### src/rtl/uart_receiver.sv
// 8N1 UART receiver: 2-flop input synchronizer, oversampled tick generator and
// a five-state FSM that samples each bit at its midpoint and reports framing errors.
module uart_receiver #(
  parameter int CLK_FREQ   = 100_000_000,
  parameter int BAUD_RATE  = 9600,
  parameter int OVERSAMPLE = 16
) (
  input  logic       clk,
  input  logic       reset,
  input  logic       RxD,
  output logic [7:0] data,
  output logic       data_valid,
  output logic       framing_error,
  output logic       busy,
  output logic [2:0] dbg_state
);

  localparam int DIV_RAW = CLK_FREQ / (BAUD_RATE * OVERSAMPLE);
  localparam int DIV     = (DIV_RAW < 1) ? 1 : DIV_RAW;
  localparam int TW      = (DIV > 1) ? $clog2(DIV) : 1;
  localparam int SW      = $clog2(OVERSAMPLE + 1);
  localparam int HALF    = (OVERSAMPLE / 2 > 0) ? OVERSAMPLE / 2 - 1 : 0;

  localparam logic [TW-1:0] TICK_LAST = TW'(DIV - 1);
  localparam logic [SW-1:0] SAMP_LAST = SW'(OVERSAMPLE - 1);
  localparam logic [SW-1:0] HALF_LAST = SW'(HALF);

  typedef enum logic [2:0] {
    S_IDLE      = 3'd0,
    S_START     = 3'd1,
    S_DATA      = 3'd2,
    S_STOP      = 3'd3,
    S_WAIT_IDLE = 3'd4
  } state_t;

  state_t          r_state;
  state_t          w_state_nxt;
  logic            r_rx_meta;
  logic            r_rx_s;
  logic [TW-1:0]   r_tick_cnt;
  logic            w_tick;
  logic            w_tick_clr;
  logic [SW-1:0]   r_samp_cnt;
  logic [SW-1:0]   w_samp_nxt;
  logic [2:0]      r_bit_cnt;
  logic [2:0]      w_bit_nxt;
  logic [7:0]      r_shift;
  logic [7:0]      w_shift_nxt;
  logic [7:0]      r_data;
  logic [7:0]      w_data_nxt;
  logic            r_dv;
  logic            w_dv_nxt;
  logic            r_fe;
  logic            w_fe_nxt;

  // Synchronizer resets to the idle-line level so reset never looks like a start bit.
  always_ff @(posedge clk) begin
    if (!reset) begin
      r_rx_meta <= 1'b1;
      r_rx_s    <= 1'b1;
    end else begin
      r_rx_meta <= RxD;
      r_rx_s    <= r_rx_meta;
    end
  end

  assign w_tick = (r_tick_cnt == TICK_LAST);

  always_ff @(posedge clk) begin
    if (!reset || w_tick_clr || w_tick) r_tick_cnt <= '0;
    else                                r_tick_cnt <= r_tick_cnt + TW'(1);
  end

  // data_valid / framing_error are single-cycle strobes with no ready input:
  // the consumer must capture data in the cycle data_valid is high.
  always_comb begin
    w_state_nxt = r_state;
    w_samp_nxt  = r_samp_cnt;
    w_bit_nxt   = r_bit_cnt;
    w_shift_nxt = r_shift;
    w_data_nxt  = r_data;
    w_dv_nxt    = 1'b0;
    w_fe_nxt    = 1'b0;
    w_tick_clr  = 1'b0;
    unique case (r_state)
      S_IDLE: begin
        if (!r_rx_s) begin
          w_state_nxt = S_START;
          w_samp_nxt  = '0;
          w_bit_nxt   = '0;
          w_tick_clr  = 1'b1;
        end
      end
      S_START: begin
        if (w_tick) begin
          if (r_samp_cnt == HALF_LAST) begin
            w_samp_nxt  = '0;
            w_state_nxt = r_rx_s ? S_IDLE : S_DATA;
          end else begin
            w_samp_nxt = r_samp_cnt + SW'(1);
          end
        end
      end
      S_DATA: begin
        if (w_tick) begin
          if (r_samp_cnt == SAMP_LAST) begin
            w_samp_nxt  = '0;
            w_shift_nxt = {r_rx_s, r_shift[7:1]};
            w_bit_nxt   = r_bit_cnt + 3'd1;
            if (r_bit_cnt == 3'd7) w_state_nxt = S_STOP;
          end else begin
            w_samp_nxt = r_samp_cnt + SW'(1);
          end
        end
      end
      S_STOP: begin
        if (w_tick) begin
          if (r_samp_cnt == SAMP_LAST) begin
            w_samp_nxt = '0;
            if (r_rx_s) begin
              w_data_nxt  = r_shift;
              w_dv_nxt    = 1'b1;
              w_state_nxt = S_IDLE;
            end else begin
              w_fe_nxt    = 1'b1;
              w_state_nxt = S_WAIT_IDLE;
            end
          end else begin
            w_samp_nxt = r_samp_cnt + SW'(1);
          end
        end
      end
      S_WAIT_IDLE: begin
        if (r_rx_s) w_state_nxt = S_IDLE;
      end
      default: w_state_nxt = S_IDLE;
    endcase
  end

  always_ff @(posedge clk) begin
    if (!reset) begin
      r_state    <= S_IDLE;
      r_samp_cnt <= '0;
      r_bit_cnt  <= '0;
      r_shift    <= 8'h00;
      r_data     <= 8'h00;
      r_dv       <= 1'b0;
      r_fe       <= 1'b0;
    end else begin
      r_state    <= w_state_nxt;
      r_samp_cnt <= w_samp_nxt;
      r_bit_cnt  <= w_bit_nxt;
      r_shift    <= w_shift_nxt;
      r_data     <= w_data_nxt;
      r_dv       <= w_dv_nxt;
      r_fe       <= w_fe_nxt;
    end
  end

  assign data          = r_data;
  assign data_valid    = r_dv;
  assign framing_error = r_fe;
  assign busy          = (r_state != S_IDLE);
  assign dbg_state     = r_state;

endmodule

### config.mk
export PLATFORM = asap7
export DESIGN_NAME = uart_receiver
export DESIGN_NICKNAME = d
export VERILOG_FILES = /design/src/rtl/uart_receiver.sv
export SDC_FILE = /design/constraint.sdc
export NUM_CORES = 1
export LEC_CHECK = 0
export BUFFER_PORTS_ARGS = -buffer_cell BUFx4_ASAP7_75t_R
export CAP_MARGIN = 20
export CELL_PAD_IN_SITES_DETAIL_PLACEMENT = 1
export CELL_PAD_IN_SITES_GLOBAL_PLACEMENT = 1
export CORE_MARGIN = 1
export CORE_UTILIZATION = 30
export CORNER = TC
export CTS_CLUSTER_SIZE = 25
export DETAILED_ROUTE_END_ITERATION = 10
export PLACE_DENSITY_LB_ADDON = 0.1
export SKIP_LAST_GASP = 1
export SLEW_MARGIN = 20
export SYNTH_ARGS = -nofsm -noshare
export SYNTH_HDL_FRONTEND = slang
export SYNTH_SLANG_ARGS = --single-unit
### constraint.sdc
# times in ps, capacitances in fF
create_clock -name clk -period 325 [get_ports clk]
set_clock_uncertainty 15 [all_clocks]
set_input_delay 16.25 -clock clk [delete_from_list [all_inputs] [get_ports clk]]
set_output_delay 16.25 -clock clk [all_outputs]
set_load 3 [all_outputs]
==> summary.md, run 1 <==
| Metric | Value |
|---|---|
| Worst-path clk slew | 40 ps |
| Setup bufs post-CTS | 0 |
| RSZ-0062 raised after global routing | no |
| Setup WS pre-CTS | 21.60 ps |
| Synth area leader | DFFHQNx1 |
| WL per Instance | 1.635 um |
| Power per Cell Area | 8490 nW/um2 |
| Nets@finish | 250 |
| Top-area cell type share of the netlist area | 0.4240 |
| VDD IR max | 2.459 mV |
| Post-synthesis register bit count | 41 |
| Final setup violation count | 0 |
| Slew Limit Headroom | 0.7803 |
| Placed Cells incl. Taps | 306 |
| Status | finished clean |
| Worst EP arrival | 352 ps |
| Min-Delay Path Class | primary input to flop |
| DIE AREA | 136.8 um2 |
| CTS-repair resized insts | 0 |
| CTS tree | done |
| TritonCTS Buffers | 5 |
| Minimum clock period | 307.7 ps |
| Ports | 17 |
| Mapped Cells | 222 |
| CP peak stage delay | 79 ps |
| Post-Syn Nets | 225 |
| Fin util | 0.3625 |
| Comb pwr share | 0.083 |
| Die Span Y | 11.69 um |
| Vias in the first global route | 1828 |
| Clock power share | 0.373 |
| Crit end category | flop |
| Post-route clock period utilization | 0.9468 |
| Clock sink total | 41 |
| Post-synthesis sequential area ratio | 0.4240 |
| Measured slew at the worst slew-check pin | 70.30 ps |
| Leakage | 32.56 nW |
| Min-Delay Path Depth | 3 |
| Fmax | 3250 MHz |
| Synth area leaders | DFFHQNx1, OA211x2, NAND2x1, INVx1, AND3x1 |
| Vias per cell | 5.836 |
| Worst Path Required | 370 ps |
| Routed Antenna Nets | 0 |
| Max-slew violation count | 0 |
| Sequential power share | 0.544 |
| Core area | 91.34 um2 |
| Final Non-Filler Cells | 318 |
| Sw frac | 0.2368 |
| CTS max path bufs | 2 |
| CP Launch Type | flop |
| Sw Pwr | 0.00006656 W |
| Internal power | 0.0002145 W |
| Final hold vios | 0 |
| Setup ws final | 17.28 ps |
| First-pass GRT wire length | 874 um |
| Cell Area, Synth | 28.20 um2 |
| Post-CTS Hold Buffers | 4 |
| DRT Pass-1 Iters | 4 |
| Largest net degree at the start of global routing | 30 |
| Kind of critical path | flop to flop |
| Die Width | 11.69 um |
| Post-route DRC violation count | 0 |
| Final wirelength | 520 um |
| Vias | 1856 |
| Std-Cell Rows | 35 |
| Starting DRT DRC Count | 58 |
| Post-DP HPWL | 364 um |
| Crit-path slowest cell | DFFHQNx1 |
| YS warnings | 1 |
| CTS root buffer | BUFx2 |
| Max-cap violations | 0 |
| PortBufs | 16 |
| Count of cell types in the netlist | 27 |
| Fraction of layout cells with a size suffix above 1 | 0.3427 |
| Syn avg cell area | 0.1270 um2 |
| Max FO, Critical Path | 6 |
| Initial Utilization | 0.3087 |
| TNS Setup | 0 ps |
| Worst path cell trace | AND2x2 > OR5x1 > OA21x2 > OR4x1 > OA211x2 |
| Number of H-tree levels | 2 |
| Syn-to-layout area delta | 17.42% |
| GPL Wtd Cong | 0.5453 |
| Worst skew pair latency | 55 ps |
| Global route total overflow | 0 |
| Total GRT Usage | 0.04941 |
| Ant diodes | 0 |
| FF-to-FF path depth | 5 |
[power by group through the flow]
stage / clock, W / sequential (W) / combinational (W)
floorplan: 0 / 0.000159 / 0.0000186
global placement: 0 / 0.000160 / 0.0000228
detailed placement: 0 / 0.000160 / 0.0000226
CTS: 0.000107 / 0.000153 / 0.0000236
global route: 0.000111 / 0.000153 / 0.0000247
finish: 0.000105 / 0.000153 / 0.0000234
[cell usage after synthesis, drive strengths merged]
library cell	n
AND2	5
AND3	16
AND4	3
AO21	3
AO211	1
AO22	1
AO32	2
AOI21	2
AOI211	3
BUF	13
DFFHQN	41
INV	36
NAND2	28
NAND3	1
NOR2	3
OA21	5
OA211	23
OAI21	4
OR2	7
OR3	9
OR4	10
OR5	4
XOR2	2
[registers in the layout, summed over array words and instances, names as in the netlist]
| signal | cells |
|---|---|
| r_tick_cnt | 10 |
| data | 8 |
| r_shift | 8 |
| r_samp_cnt | 5 |
| dbg_state | 3 |
| r_bit_cnt | 3 |
| data_valid | 1 |
| framing_error | 1 |
| r_rx_meta | 1 |
| r_rx_s | 1 |
[through the flow]
stage | hold slack (ps) | cell area [um2] | total power (W)
after global placement | 30.86 | 31.83 | 0.0001827
after global routing | 0.1182 | 33.11 | 0.0002888
after floorplan | 11.37 | 28.20 | 0.0001778
after detailed placement | 31.61 | 31.83 | 0.0001825
final | 2.926 | 33.11 | 0.0002811
after CTS | 1.566 | 33.11 | 0.0002835
[layer usage]
layer / track usage / up-vias / wire length (um)
M7: 0 / - / 0
M6: 0 / 0 / 0
M5: 0.01552 / 0 / 14
M4: 0.01529 / 17 / 23
M3: 0.08729 / 43 / 227
M2: 0.1246 / 990 / 255
M1: - / 806 / -
[cell type report]
class | instances | area (um2)
flip-flops and latches | 41 | 11.96
well taps | 70 | 2.041
fillers | 556 | 58.23
clock buffers | 7 | 0.9185
multi-input cells | 132 | 13.52
inverters | 36 | 1.604
clock inverters | 1 | 0.07290
repair buffers | 31 | 3.003
[cell families after synthesis]
group | synth area share
compound gates | 0.1872
xor+xnor | 0.01138
buf+inv | 0.09669
flops | 0.4240
simple gates | 0.2808
[worst max-delay path: cells and delay by family (launching register included)]
family / cells / cell delay, ps
and+or+nand+nor: 3 / 138
AOI/OAI and AO/OA: 2 / 77
DFF: 1 / 79
[cells in the final DEF (no fill, tap or decap), drive strengths merged]
cell,instances
DFFHQN,41
BUF,38
INV,37
NAND2,28
OA211,23
AND3,16
OR4,10
OR3,9
OR2,7
AND2,5
OA21,5
OR5,4
OAI21,4
AOI211,3
AO21,3
NOR2,3
AND4,3
AO32,2
AOI21,2
XOR2,2
NAND3,1
AO211,1
AO22,1
[worst paths after layout]
kind / startpoint / endpoint / slack (ps)
hold reg to reg: r_rx_meta / r_rx_s / 25
setup reg to reg: dbg_state[0] / r_bit_cnt[2] / 17
setup / recovery: dbg_state[0] / r_bit_cnt[2] / 17
hold / removal: reset / dbg_state[1] / 3
(Power assumes the default switching activity.)
==> run 2, diff against run 1 <==
Clock period 325 ps to 285 ps, I/O delays scaled along.
==> summary.md, run 2 (same netlist as run 1, synthesis figures left out) <==
| Metric | Value |
|---|---|
| GPL Wtd Cong | 0.5604 |
| Max FO, Critical Path | 5 |
| Area after DPL | 34.28 um2 |
| Min-Delay Path Class | primary input to flop |
| DRT Pass-1 Iters | 2 |
| Power per Cell Area | 9065 nW/um2 |
| Commonest non-fill, non-tap cell in the layout | DFFHQNx1 |
| Die Span Y | 11.69 um |
| Worst-path clk slew | 49 ps |
| RSZ-0062 raised after global routing | yes |
| Most flop-heavy register | r_tick_cnt |
| CTS tree | done |
| Leakage | 41.12 nW |
| Status | complete, but fails checks |
| Worst EP arrival | 318 ps |
| Measured slew at the worst slew-check pin | 50.44 ps |
| Global route total overflow | 0 |
| Failing checks | setup timing |
| Ant diodes | 0 |
| Kind of critical path | flop to flop |
| Total GRT Usage | 0.05427 |
| Starting DRT DRC Count | 74 |
| Tot Pwr | 0.0003361 W |
| Most frequent cells in the layout | DFFHQNx1, BUFx3, INVx1, NAND2x1, OA211x2 |
| Max-cap violations | 0 |
| Fraction of layout cells with a size suffix above 1 | 0.4460 |
| CP dominant cell by count | OR4x1 |
| Number of H-tree levels | 2 |
| Reg area | 11.96 um2 |
| Post-DP HPWL | 405.4 um |
| Minimum clock period | 287.8 ps |
| Vias per cell | 5.877 |
| Worst Path Required | 315 ps |
| CP peak stage delay | 73 ps |
| CP Launch Type | flop |
| Multi-input logic area | 13.75 um2 |
| Final hold vios | 0 |
| Slew Limit Headroom | 0.8424 |
| Largest net degree at the start of global routing | 21 |
| Core area | 91.34 um2 |
| WL per Instance | 1.608 um |
| Vias in the first global route | 2059 |
| Post-route cell area | 37.08 um2 |
| DIE AREA | 136.8 um2 |
| Nets@finish | 289 |
| First-pass GRT wire length | 967 um |
| Setup ws final | -2.760 ps |
| Clock sink total | 41 |
| Max reg flops | 10 |
| Worst path cell trace | BUFx3 > OR4x1 > OR4x1 > BUFx6f > NAND2x1 > OA211x2 |
| PortBufs | 16 |
| Die Width | 11.69 um |
| Syn-to-layout area delta | 31.49% |
| Final wirelength | 574 um |
| Std-Cell Rows | 35 |
| Crit-path slowest cell | DFFHQNx1 |
| Final setup violation count | 5 |
| VDD IR max | 2.770 mV |
| Fillers | 566 |
| Vias | 2098 |
| Crit end category | flop |
| Worst skew pair latency | 59 ps |
| Fin util | 0.4059 |
| Fmax | 3475 MHz |
| CTS root buffer | BUFx2 |
| Initial Utilization | 0.3087 |
| Post-route clock period utilization | 1.010 |
| TritonCTS Buffers | 5 |
| Post-route DRC violation count | 0 |
| Max-slew violation count | 0 |
| CTS max path bufs | 2 |
| Ports | 17 |
| Routed Antenna Nets | 0 |
run 2: changes by cell type in the layout (fill, tap and decap cells not counted):
cell	change
BUFx4f	-1
INVx1	-1
INVx6	+2
NAND2x2	+3
BUFx3	+31
NAND2x1	-3
BUFx2	+3
AND2x4	+1
AND2x2	-1
BUFx6f	+5
run 2: worst max-delay path, delay by kind of cell (launching register included):
family | cells | cell delay, ps
buffers and inverters | 2 | 57
AOI/OAI and AO/OA | 1 | 28
and+or+nand+nor | 3 | 100
DFF | 1 | 73
run 2: final timing paths:
kind | from | to | slack [ps] | cells after the start
min reg2reg | r_rx_meta | r_rx_s | 47 | 2
min | reset | data[6] | 3 | 3
max | dbg_state[0] | data[7] | -3 | 6
max reg2reg | dbg_state[0] | data[7] | -3 | 6
run 2: cell type report:
class                      count  area share
multi-input combinational    132      0.3708
sequential                    41      0.3225
timing repair buffer          70      0.1797
tap                           70     0.05505
inverter                      36     0.04404
clock buffer                   6     0.02163
clock inverter                 2    0.006292
run 2: power by group:
part	internal (W)	switching, W
sequential	0.000171	0.00000197
combinational	0.0000204	0.0000172
clock	0.0000578	0.0000674
total	0.000249	0.0000866
run 2: per-stage QoR:
| stage | hold slack (ps) | TNS (ps) | std cells | setup WS (ps) |
|---|---|---|---|---|
| 2_1_floorplan | 9.374 | -88.12 | 222 | -15.84 |
| 3_3_place_gp | 28.61 | -1.867 | 332 | -1.468 |
| 3_5_place_dp | 28.24 | -7.777 | 332 | -4.720 |
| 4_1_cts | 2.977 | -3.872 | 351 | -3.649 |
| 5_1_grt | 0.4075 | -168.0 | 357 | -12.40 |
| 6_report | 3.030 | -5.550 | 357 | -2.760 |
run 2: layer usage:
metal | part of all wire | global-route usage | up-vias | routed length [um]
M1 | - | - | 884 | -
M2 | 0.45 | 0.1293 | 1139 | 258
M6 | 0 | 0 | 0 | 0
M5 | 0.023 | 0.01430 | 0 | 13
M3 | 0.48 | 0.1051 | 60 | 276
M4 | 0.045 | 0.01587 | 15 | 26
M7 | 0 | 0 | - | 0
run 2: timing repair:
action | 4_1_cts | 5_1_grt
gates cloned | 0 | 1
pin swaps | 0 | 13
hold buffers | 6 | 0
endpoints found under the setup margin | 7 | 29
gates resized for setup | 1 | 6
setup buffers | 5 | 5
hold endpoints to repair | 13 | 0
